[config.mk]
export PLATFORM = ihp-sg13g2
export DESIGN_NAME = multicycle_ctrl
export DESIGN_NICKNAME = d
export VERILOG_FILES = /design/src/rtl/ctrl_pkg.sv /design/src/rtl/multicycle_ctrl_alu_decoder.sv /design/src/rtl/multicycle_ctrl.sv
export SDC_FILE = /design/constraint.sdc
export NUM_CORES = 1
export LEC_CHECK = 0
export BUFFER_PORTS_ARGS = -buffer_cell sg13g2_buf_2
export CAP_MARGIN = 20
export CORE_AREA = 18 18 84 87
export CTS_BUF_LIST = sg13g2_buf_16
export DETAILED_ROUTE_END_ITERATION = 6
export DIE_AREA = 0 0 102 105
export PLACE_DENSITY = 0.74
export SETUP_SLACK_MARGIN = 0.3
export SLEW_MARGIN = 20
export SYNTH_ARGS = -nofsm -noshare
export SYNTH_HDL_FRONTEND = slang
export SYNTH_SLANG_ARGS = --single-unit
[constraint.sdc]
create_clock -name clk -period 1.7 [get_ports clk]
set_input_delay 0.255 -clock clk [delete_from_list [all_inputs] [get_ports clk]]
set_output_delay 0.255 -clock clk [all_outputs]
set_load 0.05 [all_outputs]
[src/rtl/ctrl_pkg.sv]
// ctrl_pkg: shared types and encodings for the multicycle RV32I control path
//   alu_ctrl_t   ALU operation codes driven on ALUctrl
//   state_t      controller FSM states
//   OP_*         opcode values recognised by DECODE
//   SRCA_*/SRCB_*/RES_*/IMM_*/ALUOP_*  mux-select and ALU-op encodings
package ctrl_pkg;

    typedef enum logic [2:0] {
        ALU_ADD = 3'b000,
        ALU_SUB = 3'b001,
        ALU_AND = 3'b010,
        ALU_OR  = 3'b011,
        ALU_SLT = 3'b101
    } alu_ctrl_t;

    typedef enum logic [3:0] {
        S_FETCH,
        S_DECODE,
        S_MEMADR,
        S_MEMREAD,
        S_MEMWB,
        S_MEMWRITE,
        S_EXEC_R,
        S_EXEC_I,
        S_ALUWB,
        S_BRANCH,
        S_JAL,
        S_TRAP
    } state_t;

    localparam logic [6:0] OP_LOAD  = 7'h03;
    localparam logic [6:0] OP_STORE = 7'h23;
    localparam logic [6:0] OP_R     = 7'h33;
    localparam logic [6:0] OP_I     = 7'h13;
    localparam logic [6:0] OP_BR    = 7'h63;
    localparam logic [6:0] OP_JAL   = 7'h6F;

    localparam logic [1:0] SRCA_PC    = 2'b00;
    localparam logic [1:0] SRCA_OLDPC = 2'b01;
    localparam logic [1:0] SRCA_RS1   = 2'b10;

    localparam logic [1:0] SRCB_RS2  = 2'b00;
    localparam logic [1:0] SRCB_IMM  = 2'b01;
    localparam logic [1:0] SRCB_FOUR = 2'b10;

    localparam logic [1:0] RES_ALUREG = 2'b00;
    localparam logic [1:0] RES_MEM    = 2'b01;
    localparam logic [1:0] RES_ALUOUT = 2'b10;

    localparam logic [1:0] IMM_I = 2'b00;
    localparam logic [1:0] IMM_S = 2'b01;
    localparam logic [1:0] IMM_B = 2'b10;
    localparam logic [1:0] IMM_J = 2'b11;

    localparam logic [1:0] ALUOP_ADD   = 2'b00;
    localparam logic [1:0] ALUOP_SUB   = 2'b01;
    localparam logic [1:0] ALUOP_FUNCT = 2'b10;

endpackage

[src/rtl/multicycle_ctrl_alu_decoder.sv]
// alu_decoder: maps ALU-op class and instruction function fields to ALUctrl
//   alu_op    in  2  00 force ADD, 01 force SUB, 10 decode funct fields
//   funct3    in  3  instruction funct3
//   funct7b5  in  1  instruction bit 30
//   op5       in  1  opcode bit 5 (1 = R-type, 0 = I-type)
//   alu_ctrl  out 3  ALU operation
module alu_decoder
    import ctrl_pkg::*;
(
    input  logic [1:0] alu_op,
    input  logic [2:0] funct3,
    input  logic       funct7b5,
    input  logic       op5,
    output alu_ctrl_t  alu_ctrl
);

    // Bit 30 only means SUB for R-type; for addi it is part of the immediate.
    always_comb begin
        alu_ctrl = alu_op == ALUOP_ADD ? ALU_ADD :
                   alu_op == ALUOP_SUB ? ALU_SUB :
                   funct3 == 3'b000    ? ((op5 && funct7b5) ? ALU_SUB : ALU_ADD) :
                   funct3 == 3'b010    ? ALU_SLT :
                   funct3 == 3'b110    ? ALU_OR  :
                   funct3 == 3'b111    ? ALU_AND : ALU_ADD;
    end

endmodule

[src/rtl/multicycle_ctrl.sv]
// multicycle_ctrl: multicycle RV32I-subset control FSM with memory req/ready handshake
//   clk, rst_n (sync, active-low)        clock and reset
//   instr[31:0], EQ, mem_ready           inputs from IR, ALU zero flag, memory
//   mem_req, mem_we, adr_src             memory request / direction / address select
//   ir_write, pc_write, reg_write        architectural state write enables
//   alu_src_a, alu_src_b, result_src,
//   imm_src, ALUctrl                     datapath mux selects and ALU operation
//   timeout                              sticky: a request waited MEM_TIMEOUT cycles
//   illegal                              sticky: unknown opcode (CTRL_ILLEGAL_TRAP_EN only)
// Optional feature macro: CTRL_ILLEGAL_TRAP_EN (unknown opcodes trap instead of acting as NOP)
module multicycle_ctrl
    import ctrl_pkg::*;
#(
    parameter int MEM_TIMEOUT = 16
) (
    input  logic        clk,
    input  logic        rst_n,
    input  logic [31:0] instr,
    input  logic        EQ,
    input  logic        mem_ready,
    output logic        mem_req,
    output logic        mem_we,
    output logic        adr_src,
    output logic        ir_write,
    output logic        pc_write,
    output logic        reg_write,
    output logic [1:0]  alu_src_a,
    output logic [1:0]  alu_src_b,
    output logic [1:0]  result_src,
    output logic [1:0]  imm_src,
    output logic [2:0]  ALUctrl,
    output logic        timeout,
    output logic        illegal
);

    localparam int CW = $clog2(MEM_TIMEOUT + 1);

    state_t         state, next;
    logic [1:0]     alu_op;
    alu_ctrl_t      alu_ctrl;
    logic [CW-1:0]  cnt;
    logic           timeout_q;
    logic [6:0]     opcode;
    logic           unused_instr;

    assign opcode       = instr[6:0];
    assign unused_instr = ^{instr[31], instr[29:15], instr[11:7]};

    alu_decoder u_alu_decoder (
        .alu_op   (alu_op),
        .funct3   (instr[14:12]),
        .funct7b5 (instr[30]),
        .op5      (instr[5]),
        .alu_ctrl (alu_ctrl)
    );

    assign ALUctrl = alu_ctrl;
    assign timeout = timeout_q;

    always_ff @(posedge clk) begin
        if (!rst_n) state <= S_FETCH;
        else        state <= next;
    end

    // Outputs are qualified by rst_n so that every strobe is low while reset is held,
    // which also drops an in-flight request without any partial write.
    always_comb begin
        next       = state;
        mem_req    = 1'b0;
        mem_we     = 1'b0;
        adr_src    = 1'b0;
        ir_write   = 1'b0;
        pc_write   = 1'b0;
        reg_write  = 1'b0;
        alu_src_a  = SRCA_PC;
        alu_src_b  = SRCB_RS2;
        result_src = RES_ALUREG;
        imm_src    = IMM_I;
        alu_op     = ALUOP_ADD;
        if (rst_n) begin
            case (state)
                S_FETCH: begin
                    mem_req    = 1'b1;
                    alu_src_b  = SRCB_FOUR;
                    result_src = RES_ALUOUT;
                    ir_write   = mem_ready;
                    pc_write   = mem_ready;
                    next       = mem_ready ? S_DECODE : S_FETCH;
                end
                S_DECODE: begin
                    // Target pre-compute; JAL needs the J immediate for its jump target.
                    alu_src_a = SRCA_OLDPC;
                    alu_src_b = SRCB_IMM;
                    imm_src   = opcode == OP_JAL ? IMM_J : IMM_B;
                    case (opcode)
                        OP_LOAD, OP_STORE: next = S_MEMADR;
                        OP_R:              next = S_EXEC_R;
                        OP_I:              next = S_EXEC_I;
                        OP_BR:             next = S_BRANCH;
                        OP_JAL:            next = S_JAL;
`ifdef CTRL_ILLEGAL_TRAP_EN
                        default:           next = S_TRAP;
`else
                        default:           next = S_FETCH;
`endif
                    endcase
                end
                S_MEMADR: begin
                    alu_src_a = SRCA_RS1;
                    alu_src_b = SRCB_IMM;
                    imm_src   = opcode == OP_STORE ? IMM_S : IMM_I;
                    next      = opcode == OP_STORE ? S_MEMWRITE : S_MEMREAD;
                end
                S_MEMREAD: begin
                    mem_req = 1'b1;
                    adr_src = 1'b1;
                    next    = mem_ready ? S_MEMWB : S_MEMREAD;
                end
                S_MEMWRITE: begin
                    mem_req = 1'b1;
                    mem_we  = 1'b1;
                    adr_src = 1'b1;
                    next    = mem_ready ? S_FETCH : S_MEMWRITE;
                end
                S_MEMWB: begin
                    reg_write  = 1'b1;
                    result_src = RES_MEM;
                    next       = S_FETCH;
                end
                S_EXEC_R: begin
                    alu_src_a = SRCA_RS1;
                    alu_op    = ALUOP_FUNCT;
                    next      = S_ALUWB;
                end
                S_EXEC_I: begin
                    alu_src_a = SRCA_RS1;
                    alu_src_b = SRCB_IMM;
                    alu_op    = ALUOP_FUNCT;
                    next      = S_ALUWB;
                end
                S_ALUWB: begin
                    reg_write = 1'b1;
                    next      = S_FETCH;
                end
                S_BRANCH: begin
                    alu_src_a = SRCA_RS1;
                    alu_op    = ALUOP_SUB;
                    pc_write  = instr[14:12] == 3'b000 ? EQ :
                                instr[14:12] == 3'b001 ? !EQ : 1'b0;
                    next      = S_FETCH;
                end
                S_JAL: begin
                    pc_write  = 1'b1;
                    alu_src_a = SRCA_OLDPC;
                    alu_src_b = SRCB_FOUR;
                    next      = S_ALUWB;
                end
                S_TRAP:  next = S_TRAP;
                default: next = S_FETCH;
            endcase
        end
    end

    // Counts cycles a request has waited; any cycle without a pending request clears it,
    // so each new request starts from zero. Saturates instead of wrapping.
    always_ff @(posedge clk) begin
        if (!rst_n) begin
            cnt       <= '0;
            timeout_q <= 1'b0;
        end else if (mem_req && !mem_ready) begin
            if (cnt != CW'(MEM_TIMEOUT)) cnt <= cnt + 1'b1;
            if (cnt == CW'(MEM_TIMEOUT - 1)) timeout_q <= 1'b1;
        end else begin
            cnt <= '0;
        end
    end

`ifdef CTRL_ILLEGAL_TRAP_EN
    logic illegal_q;
    always_ff @(posedge clk) begin
        if (!rst_n)                                illegal_q <= 1'b0;
        else if (state == S_DECODE && next == S_TRAP) illegal_q <= 1'b1;
    end
    assign illegal = illegal_q;
`else
    assign illegal = 1'b0;
`endif

endmodule

## Word-level counts from Yosys, hierarchy flattened

Index checks and enable logic that the tools add are counted.

- Input port bits: 36
- Register bits after elaboration: 10
- Word-level logic and storage cells: 86

- Equality and inequality tests: 24
- Muxes and demuxes: 39
- Add/subtract/negate cells: 1
- Reductions and logical operators: 19

Operators by type and width:

| kind | number |
|---|---|
| 4-bit case mux with 7 select lines | 1 |
| 3-bit two-way mux | 8 |
| 2-bit case mux with 2 select lines | 5 |
| 4-bit case mux with 5 select lines | 1 |
| 1-bit two-way mux | 17 |
| 4-bit by 3-bit equality test with 1-bit output (second input constant) | 4 |
| 4-bit equality test (second input constant) | 4 |
| 7-bit by 6-bit equality test with 1-bit output (second input constant) | 2 |
| 7-bit equality test (second input constant) | 2 |
| 2-bit two-way mux | 6 |
| 2-bit OR reduction | 6 |
| 3-bit OR reduction | 3 |
| 4-bit by 2-bit equality test with 1-bit output (second input constant) | 2 |
| 7-bit by 2-bit equality test with 1-bit output (second input constant) | 1 |
| 7-bit by 5-bit equality test with 1-bit output (second input constant) | 1 |
| 3-bit equality test (second input constant) | 2 |
| 5-bit by 1-bit adder with 5-bit output (second input constant) | 1 |
| 5-bit by 4-bit equality test with 1-bit output (second input constant) | 1 |
| 5-bit inequality test (second input constant) | 1 |
| 4-bit by 1-bit equality test with 1-bit output (second input constant) | 1 |
| 4-bit zero test | 1 |
| 2-bit AND reduction | 2 |
| 4-bit OR reduction | 1 |
| 3-bit by 1-bit equality test with 1-bit output (second input constant) | 1 |
| 7 further kinds | 9 |

## Logic depth before layout (Yosys ltp)

Gate-level depths: netlist (run 1).

- Depth in word-level cells: 7
- Gate-level depth with buffers: 6

## Cells and area by module

Synthesis (run 1) repeated with hierarchy kept, for this count alone.

- Cell total of the unflattened synthesis: 135
- Area total of the unflattened synthesis: 1732.6 µm²

By module, submodules not included:

| module | cells an instance | area an instance (µm²) | instances |
|---|---|---|---|
| multicycle_ctrl | 128 | 1660.1 | 1 |
| alu_decoder | 7 | 72.6 | 1 |

## Worst setup path after synthesis (run 1)

Ideal clock, no wire load.

- Kind: flip-flop to output port
- From: reg state[3]
- To: out imm_src[1]
- Path slack: 0.433 ns
- Cell stages (with the launch flop): 5
- Data required time: 1.445 ns
- Arrival time: 1.012 ns
- Cell sequence: dfrbpq_1 > buf_4 > buf_1 > or2_1 > nor3_1

- Word-level cells in the longest chain between the ends: 3
- Elaborated cells on any way between the ends: 4

RTL lines:

| what | RTL line | source |
|---|---|---|
| start: declaration | multicycle_ctrl.sv:38 | `state_t state, next;` |
| start signal: assignment | multicycle_ctrl.sv:62 | `else state <= next;` |
| 4-bit by 2-bit equality test with 1-bit output / 4-bit by 1-bit equality test with 1-bit output (equally long branches) | multicycle_ctrl.sv:81 | `case (state)` |
| 2-bit case mux with 2 select lines (*) | multicycle_ctrl.sv:81 |  |
| 2-bit two-way mux (*) | multicycle_ctrl.sv:80 | `if (rst_n) begin` |
| end: declaration | multicycle_ctrl.sv:30 | `output logic [1:0] imm_src,` |

Every way passes the cells marked *; elsewhere a longest branch is shown, timed or not.

## Final worst setup path (run 1)

- From: reg state[3]
- To: out alu_src_b[1]

- Word-level cells in the longest chain between the ends: 4
- Elaborated cells on any way between the ends: 9

RTL lines:

| what | RTL line | source |
|---|---|---|
| 4-bit by 1-bit equality test with 1-bit output (tied with other cells) | multicycle_ctrl.sv:81 |  |
| 3-bit OR reduction (no line) / 2-bit OR reduction (equally long branches) | - |  |
| 2-bit case mux with 2 select lines (*) | multicycle_ctrl.sv:81 |  |
| 2-bit two-way mux (*) | multicycle_ctrl.sv:80 |  |
| end: declaration | multicycle_ctrl.sv:28 | `output logic [1:0] alu_src_b,` |

Marked as above.

==> results of run 1 <==
logic make-up after synthesis:
family / after synthesis / share of synthesized area (%)
other: 2 / 0.8387
AOI/OAI and AO/OA: 26 / 14.35
and+or+nand+nor: 78 / 41.30
buffers and inverters: 13 / 8.177
xor gates and xnor gates: 7 / 5.871
muxes: 1 / 1.153
DFF: 10 / 28.30
report_power, final:
group	switching, mW	internal (mW)
sequential	0.00337	0.324
combinational	0.0573	0.0335
clock	0.0673	0.256
state kept, by name, indices dropped and copies added, names as in the netlist:
name,flops
timeout,1
state,4
cnt,5
final cells by class:
type                    instances  share of cell area (%)
multi-input cells             112                   50.13
clock buffers                   3                   6.255
inverters                       6                   1.501
flip-flops and latches         10                   22.60
repair buffers                 38                   15.85
tie cells                      11                   3.670
metal layers:
layer | global-route usage (%) | routed length [um]
Metal3 | 6.279 | 1357
Metal5 | 0 | 0
Metal2 | 14.21 | 2115
Metal4 | 0 | 174
worst reg2reg max path, stage delays in order, from the launching register on:
cell      delay, ns
dfrbpq_1       0.21
buf_1          0.15
buf_2          0.15
nand2b_1       0.15
o21ai_1        0.14
a22oi_1        0.10
a21oi_1        0.09
how the worst min path moves through the flow:
stage                     startpoint  slack (ns)      end
after floorplan               cnt[0]        0.30   cnt[0]
after global placement       timeout        0.28  timeout
after detailed placement     timeout        0.29  timeout
after CTS                    timeout        0.29  timeout
after global routing         timeout        0.31  timeout
final                        timeout        0.29  timeout
through the flow:
stage	setup WS [ns]	util, %	hold WS (ns)	std cells	instance area [um2]
5_1_grt	0.2935	48.62	0.3073	180	2175
4_1_cts	0.3026	48.30	0.2926	180	2161
6_report	0.3718	48.62	0.2869	180	2175
3_5_place_dp	0.4353	45.26	0.2862	177	2025
2_1_floorplan	0.4331	-	0.3009	146	1796
3_3_place_gp	0.4406	45.26	0.2816	177	2025
cells in the final DEF, fill, tap and decap left out, types with 3 or more instances in the layout:
cell type / count
a21oi_1: 14
tiehi: 10
a22oi_1: 5
or2_1: 3
and2_1: 7
xnor2_1: 4
nand3b_1: 5
nand3_1: 6
buf_16: 3
o21ai_1: 6
nor2_1: 15
nand2_1: 9
xor2_1: 3
buf_1: 3
buf_2: 34
dfrbpq_1: 9
inv_1: 6
nor2b_1: 8
nand2b_1: 5
nor3_1: 8
==> results.json, run 1 <==
{
  "status": "completed",
  "cts_inserted_buffers": 3,
  "wire_per_inst_um": 20.26,
  "start_kind": "flip-flop",
  "required_ns": 1.44,
  "yosysWarnings": 1,
  "cts_setup_buffers": 0,
  "detail-route-antenna-nets": 0,
  "vias": 1025,
  "totalWireLength_mm": 3.647,
  "drive_above_1_share_pct": 25.00,
  "finalSetupTns_ns": 0,
  "maxSlewHeadroom_pct": 91.55,
  "fmax_ghz": 0.7529,
  "cts.reportedPaths.clkPinSlew_ns": 0.02,
  "die_area_mm2": 0.01071,
  "cts-htree-levels": 1,
  "finalCritPeriodShare_pct": 78.13,
  "fin_nets": 218,
  "synthCells": 137,
  "yosysTopAreaCell": "dfrbpq_1",
  "drv_cap": 0,
  "drcViolationCount": 0,
  "grt-ovfl-total": 0,
  "crit_fanout": 8,
  "hold_viol": 0,
  "cts_sinks": 10,
  "area_delta_synth_final_pct": 25.68,
  "initial_core_util_pct": 38.69,
  "num-fill-cells": 280,
  "regArea_um2": 491.7,
  "gp_congestion": 0.5221,
  "setup_viol": 0,
  "clock_path_buffers": 2,
  "postSynthAreaPerCell_um2": 12.63,
  "drt-pass1-iter-count": 4,
  "postCtsHoldBufs": 0,
  "slew_viol_final": 0,
  "grt_pass1_wl_mm": 5.889,
  "vdd_ir_drop_max_uv": 1450,
  "taps": 0,
  "rrSetupSlack_ns": 0.60,
  "ys_ff_latch": 10,
  "hp-class": "reg -> reg",
  "grt_pass1_vias": 1000,
  "reg2regPathDepth": 6,
  "cts-root-buf": "buf_16",
  "p_total_mw": 0.7417,
  "cpPeakStageDelay_ns": 0.22,
  "path_class": "reg -> out",
  "synth.most_common_cell": "nor2_1",
  "fp.dieH_um": 105,
  "die_w_um": 102,
  "ioPinCount": 55,
  "netlist_area_mm2": 0.001731,
  "skew_ns": 0.0002030,
  "worstSetupEndpointType": "primary output",
  "clock_latency_ns": 0.12,
  "hold_depth": 2,
  "synth_area_leaders": "dfrbpq_1, a21oi_1, nor2_1, nor2b_1, nor3_1",
  "port_buffers": 32,
  "hpwl_mm": 3.012,
  "crit-reg2reg-launch": "state[3]",
  "multi_input_area_mm2": 0.001090,
  "yosys.area.top_type_share_pct": 28.30,
  "arrival_ns": 1.07,
  "ys_seq_area_share_pct": 28.30,
  "crit_path_end": "alu_src_b[1]",
  "critPathLaunch": "state[3]",
  "viasPerCell": 5.694,
  "fin_crit_ns": 1.328,
  "ys_types": 31,
  "path_delay_family": "buffers and inverters",
  "cpMostUsedCell": "buf_2",
  "core_area_mm2": 0.004474,
  "cts_tree": "done",
  "post_cts_resized": 0,
  "track_usage_pct": 4.807,
  "cp_num_cells": 5,
  "drt_iter0_drc": 89,
  "path_buf_inv": 3,
  "grt_max_degree": 9,
  "ys.flop_type": "dfrbpq_1",
  "antenna_found_initial": 0,
  "reg2reg_to": "state[0]",
  "tightest_slew_ns": 0.2118,
  "cpMaxStageDelayCell": "dfrbpq_1",
  "leakage_nw": 152.3,
  "num_rows": 18,
  "crit_chain": "buf_1 > buf_2 > xor2_1 > nor3_1 > buf_2",
  "fanout_violations": 0,
  "power_density_mw_per_mm2": 340.9,
  "synth_common_cells": "nor2_1, a21oi_1, dfrbpq_1",
  "diodes": 0,
  "rsz0062_at_grt": "true"
}
(Power assumes the default switching activity.)
==> run 2: changes to the inputs <==
PLACE_DENSITY = 0.77   (was 0.74)
clock period = 1.1 ns   (was 1.7 ns; I/O delays follow)
==> results.json, run 2 (synthesized netlist as in run 1, its figures left out) <==
{
  "reg2regPathDepth": 8,
  "drive_above_1_share_pct": 44.75,
  "drt-pass1-iter-count": 4,
  "final_common_cell": "buf_1",
  "hp-class": "reg -> reg",
  "largest_reg_flops": 5,
  "wire_per_inst_um": 23.74,
  "maxSlewHeadroom_pct": 92.51,
  "postLayoutCoreUtil_pct": 67.68,
  "regMostFlops": "cnt",
  "fp.dieH_um": 105,
  "die_area_mm2": 0.01071,
  "cts_sinks": 10,
  "crit-reg2reg-launch": "state[2]",
  "totalWireLength_mm": 5.200,
  "rsz0062_at_grt": "true",
  "hold_viol": 0,
  "multi_input_area_mm2": 0.001256,
  "start_kind": "flip-flop",
  "fin_crit_ns": 1.094,
  "fin_nets": 256,
  "arrival_ns": 0.93,
  "stdcell_area_mm2": 0.003028,
  "required_ns": 0.94,
  "hold_depth": 2,
  "cts_inserted_buffers": 3,
  "clock_path_buffers": 2,
  "fanout_violations": 0,
  "cts.reportedPaths.clkPinSlew_ns": 0.02,
  "rrSetupSlack_ns": 0.06,
  "port_buffers": 32,
  "cts-htree-levels": 1,
  "detail-route-antenna-nets": 0,
  "vdd_ir_drop_max_uv": 3065,
  "diodes": 0,
  "clock_latency_ns": 0.12,
  "setup_viol": 0,
  "taps": 0,
  "crit_fanout": 7,
  "regArea_um2": 497.1,
  "path_class": "reg -> out",
  "postCtsHoldBufs": 0,
  "core_area_mm2": 0.004474,
  "gp_congestion": 0.5308,
  "reg2reg_to": "state[1]",
  "min_to": "timeout",
  "drt_iter0_drc": 146,
  "num_rows": 18,
  "power_density_mw_per_mm2": 408.8,
  "status": "completed",
  "grt_max_degree": 9,
  "die_w_um": 102,
  "p_total_mw": 1.238,
  "hpwl_mm": 3.372,
  "leakage_nw": 128.6,
  "worstSetupEndpointType": "primary output",
  "grt-ovfl-total": 0,
  "drcViolationCount": 0,
  "slew_viol_final": 0,
  "fmax_ghz": 0.9143,
  "area_delta_synth_final_pct": 74.95,
  "ioPinCount": 55,
  "layout_common_cells": "buf_1, buf_8, buf_2",
  "cts_tree": "done",
  "worstHoldStart": "timeout",
  "viasPerCell": 5.676,
  "drv_cap": 0,
  "track_usage_pct": 6.694,
  "antenna_found_initial": 0,
  "initial_core_util_pct": 38.69,
  "skew_ns": 0.001094,
  "cts-root-buf": "buf_16",
  "grt_pass1_vias": 1180,
  "tightest_slew_ns": 0.1877,
  "grt_pass1_wl_mm": 7.984,
  "finalCritPeriodShare_pct": 99.43,
  "vias": 1243,
  "num-fill-cells": 195,
  "placed_area_mm2": 0.002232
}
[run 2: cell type report]
class | count | area share [%]
Multi-Input combinational cell | 112 | 41.46
Timing Repair Buffer | 76 | 33.67
Sequential cell | 10 | 16.42
Clock buffer | 3 | 4.494
Tie cell | 11 | 2.636
Inverter | 6 | 1.138
Clock inverter | 1 | 0.1797
[run 2: report_power, final]
| group | switching (mW) | total [mW] | internal, mW |
|---|---|---|---|
| Sequential | 0.00602 | 0.508 | 0.502 |
| Combinational | 0.116 | 0.215 | 0.0991 |
| Clock | 0.116 | 0.516 | 0.399 |
| Total | 0.238 | 1.24 | 1.00 |
[run 2: metal layers]
metal | track usage (%) | up-vias | part of all wire [%] | wire length (um)
Metal3 | 7.248 | 64 | 32 | 1687
Metal4 | 0.7554 | 0 | 8.3 | 433
Metal2 | 21.15 | 553 | 59 | 3079
Metal1 | - | 626 | - | -
Metal5 | 0 | - | 0 | 0
[run 2: worst max-delay path by stage]
stage / startpoint / endpoint / slack, ns / cells past startpoint
after CTS: state[2] / ALUctrl[0] / 0.04 / 5
after global routing: state[0] / mem_req / -0.03 / 5
final: state[2] / alu_src_b[0] / 0.006 / 6
after floorplan: state[1] / pc_write / 0.11 / 5
after detailed placement: state[0] / cnt[3] / 0.06 / 5
after global placement: state[1] / imm_src[0] / 0.09 / 6
[run 2: critical path: stages (launching register included)]
cell and delay (ns):
dfrbpq_2 0.22, buf_8 0.10, nand2b_1 0.15, nor2_1 0.11, a21oi_1 0.07, nor2b_2 0.07
buf_8 0.10
[run 2: stage by stage]
step | setup slack [ns] | TNS [ns] | hold slack [ns] | instances
2_1_floorplan | 0.1071 | 0 | 0.2776 | 146
3_3_place_gp | 0.09498 | 0 | 0.2818 | 185
3_5_place_dp | 0.05922 | 0 | 0.2860 | 185
4_1_cts | 0.04420 | 0 | 0.2839 | 212
5_1_grt | -0.02806 | -0.09736 | 0.3012 | 219
6_report | 0.006285 | 0 | 0.2922 | 219
[run 2: what timing repair did]
item,CTS,global route
gates resized for setup,57,8
pin swaps,12,17
endpoints found under the setup margin,27,27
setup buffers,23,7
==> run 3: changes to the inputs <==
ABC_AREA = 1   (was unset)
CORE_AREA = 18 18 81 84   (was 18 18 84 87)
DIE_AREA = 0 0 99 102   (was 0 0 102 105)
PLACE_DENSITY = 0.76   (was 0.77)
==> results.json, run 3 <==
{
  "finalCritPeriodShare_pct": 104.6,
  "ys.flop_type": "dfrbpq_1",
  "cts-htree-levels": 1,
  "layout_common_cells": "buf_1, buf_2, buf_8",
  "area_delta_synth_final_pct": 90.77,
  "slew_viol_final": 0,
  "synth_common_cells": "inv_1, nand2_1, nor2_1",
  "clock_power_share_pct": 39.9,
  "postSynthAreaPerCell_um2": 11.23,
  "taps": 0,
  "fin_ws_ns": -0.05065,
  "cts_tree": "done",
  "grt_max_degree": 7,
  "clock_latency_ns": 0.12,
  "postLayoutCoreUtil_pct": 71.04,
  "required_ns": 0.94,
  "initial_core_util_pct": 37.24,
  "drcViolationCount": 0,
  "hold_viol": 0,
  "start_kind": "flip-flop",
  "synth_xor_area_share_pct": 1.944,
  "fin_crit_ns": 1.151,
  "ys_seq_area_share_pct": 32.81,
  "hp-class": "reg -> reg",
  "pwr-share-seq_pct": 39.1,
  "hpwl_mm": 3.108,
  "postCtsHoldBufs": 0,
  "cts_inserted_buffers": 3,
  "cts.reportedPaths.clkPinSlew_ns": 0.02,
  "diodes": 0,
  "tightest_slew_ns": 0.1844,
  "die_area_mm2": 0.01010,
  "fmax_ghz": 0.8691,
  "path_class": "reg -> out",
  "num_rows": 17,
  "status": "finished, violations left",
  "cpPeakStageDelay_ns": 0.20,
  "synth_area_leaders": "dfrbpq_1, nand2_1, nor2_1, inv_1, a21oi_1",
  "drt-pass1-iter-count": 4,
  "setup_viol": 8,
  "muxShareOfSynthArea_pct": 0,
  "yosys.area.top_type_share_pct": 32.81,
  "pwr-share-comb_pct": 21.0,
  "crit_fanout": 4,
  "gp_congestion": 0.5082,
  "clock_path_buffers": 2,
  "synthCells": 133,
  "preCtsSetupSlack_ns": 0.008699,
  "grt_pass1_wl_mm": 7.488,
  "track_usage_pct": 6.769,
  "skew_ns": 0.0004686,
  "ioPinCount": 55,
  "cts-root-buf": "buf_16",
  "arrival_ns": 0.99,
  "synth_compound_area_share_pct": 8.505,
  "viasPerCell": 5.786,
  "drive_above_1_share_pct": 48.64,
  "grt-ovfl-total": 0,
  "largest_reg_flops": 5,
  "p_int_mw": 1.026,
  "final_common_cell": "buf_1",
  "leakage_nw": 106.7,
  "fanout_violations": 0,
  "vias": 1273,
  "detail-route-antenna-nets": 0,
  "ys_types": 23,
  "antenna_found_initial": 0,
  "rsz0062_at_grt": "true",
  "wire_per_inst_um": 24.87,
  "cpMaxStageDelayCell": "dfrbpq_2",
  "core_area_mm2": 0.004010,
  "power_density_mw_per_mm2": 459.4,
  "swShare_pct": 21.61,
  "vdd_ir_drop_max_uv": 3684,
  "worstSetupEndpointType": "primary output",
  "port_buffers": 32,
  "totalWireLength_mm": 5.472,
  "drv_cap": 0,
  "yosysTopAreaCell": "dfrbpq_1",
  "netlist_area_mm2": 0.001493,
  "yosysWarnings": 1,
  "grt_pass1_vias": 1127,
  "cts_sinks": 10,
  "synthSimpleGateAreaFrac_pct": 45.93,
  "maxSlewHeadroom_pct": 92.64,
  "regMostFlops": "cnt",
  "power_switching_mw": 0.2828,
  "die_w_um": 99,
  "fin_nets": 257,
  "drt_iter0_drc": 149,
  "ys_ff_latch": 10,
  "synth_comb_area_leader": "simple AND/OR/NAND/NOR gates",
  "failed_checks": "setup timing",
  "crit_chain": "inv_4 > nor2_2 > inv_1 > nor3_2 > nand4_1 > nand3_1 > buf_8",
  "fp.dieH_um": 102
}
[run 3: worst paths after layout]
kind,start,end,slack [ns],depth (start not counted)
hold / removal,timeout,timeout,0.30,2
hold reg to reg,timeout,timeout,0.30,2
setup reg to reg,state[2],state[2],-0.01,8
setup / recovery,state[0],pc_write,-0.05,7
[run 3: per-stage QoR]
| stage | cell area, um2 | setup TNS [ns] | hold WS [ns] | std cells | power [mW] |
|---|---|---|---|---|---|
| after floorplan | 1640 | 0 | 0.2628 | 142 | 0.6182 |
| after global placement | 1974 | 0 | 0.2771 | 180 | 0.6715 |
| after detailed placement | 1974 | 0 | 0.2848 | 180 | 0.6765 |
| after CTS | 2600 | 0 | 0.2778 | 209 | 1.255 |
| after global routing | 2849 | -1.162 | 0.3173 | 220 | 1.344 |
| final | 2849 | -0.1942 | 0.2978 | 220 | 1.309 |
[run 3: layer usage]
metal   global-route usage, %  wire length (um)
Metal5                      0                 0
Metal4                      0               625
Metal3                  8.138              1778
Metal2                  20.22              3069
[run 3: cells by family (layout without fill, tap and decap cells)]
logic type      count (synthesis)  after routing
other cells                     2             11
flops                          10             10
xor+xnor                        2              2
compound gates                 14             14
simple gates                   79             79
buf+inv                        26            104
[run 3: repair_timing]
action,in CTS,in global routing
endpoints found under the setup margin,27,27
pin swaps,20,21
endpoints found under the hold margin,0,0
setup buffers,25,11
gates resized for setup,54,25
cloned,0,0
[run 3: area by class of cell]
cell class | instances | area [um2]
Fill cell | 172 | 1161
Multi-Input combinational cell | 95 | 1012
Timing Repair Buffer | 75 | 938.0
Sequential cell | 10 | 497.1
Inverter | 25 | 179.6
Clock buffer | 3 | 136.1
Tie cell | 11 | 79.83
Clock inverter | 1 | 5.443
[run 3: power groups by stage]
stage | Sequential [mW] | Combinational (mW) | Clock, mW
global route | 0.512 | 0.290 | 0.542
finish | 0.512 | 0.275 | 0.523
detailed placement | 0.512 | 0.165 | 0
CTS | 0.509 | 0.220 | 0.526
floorplan | 0.511 | 0.107 | 0
global placement | 0.512 | 0.160 | 0
[run 3: worst max-delay path: cells and delay by family (launching register included)]
kind / cells / cell delay (ns)
and+or+nand+nor: 4 / 0.41
buffers and inverters: 3 / 0.24
DFF: 1 / 0.20
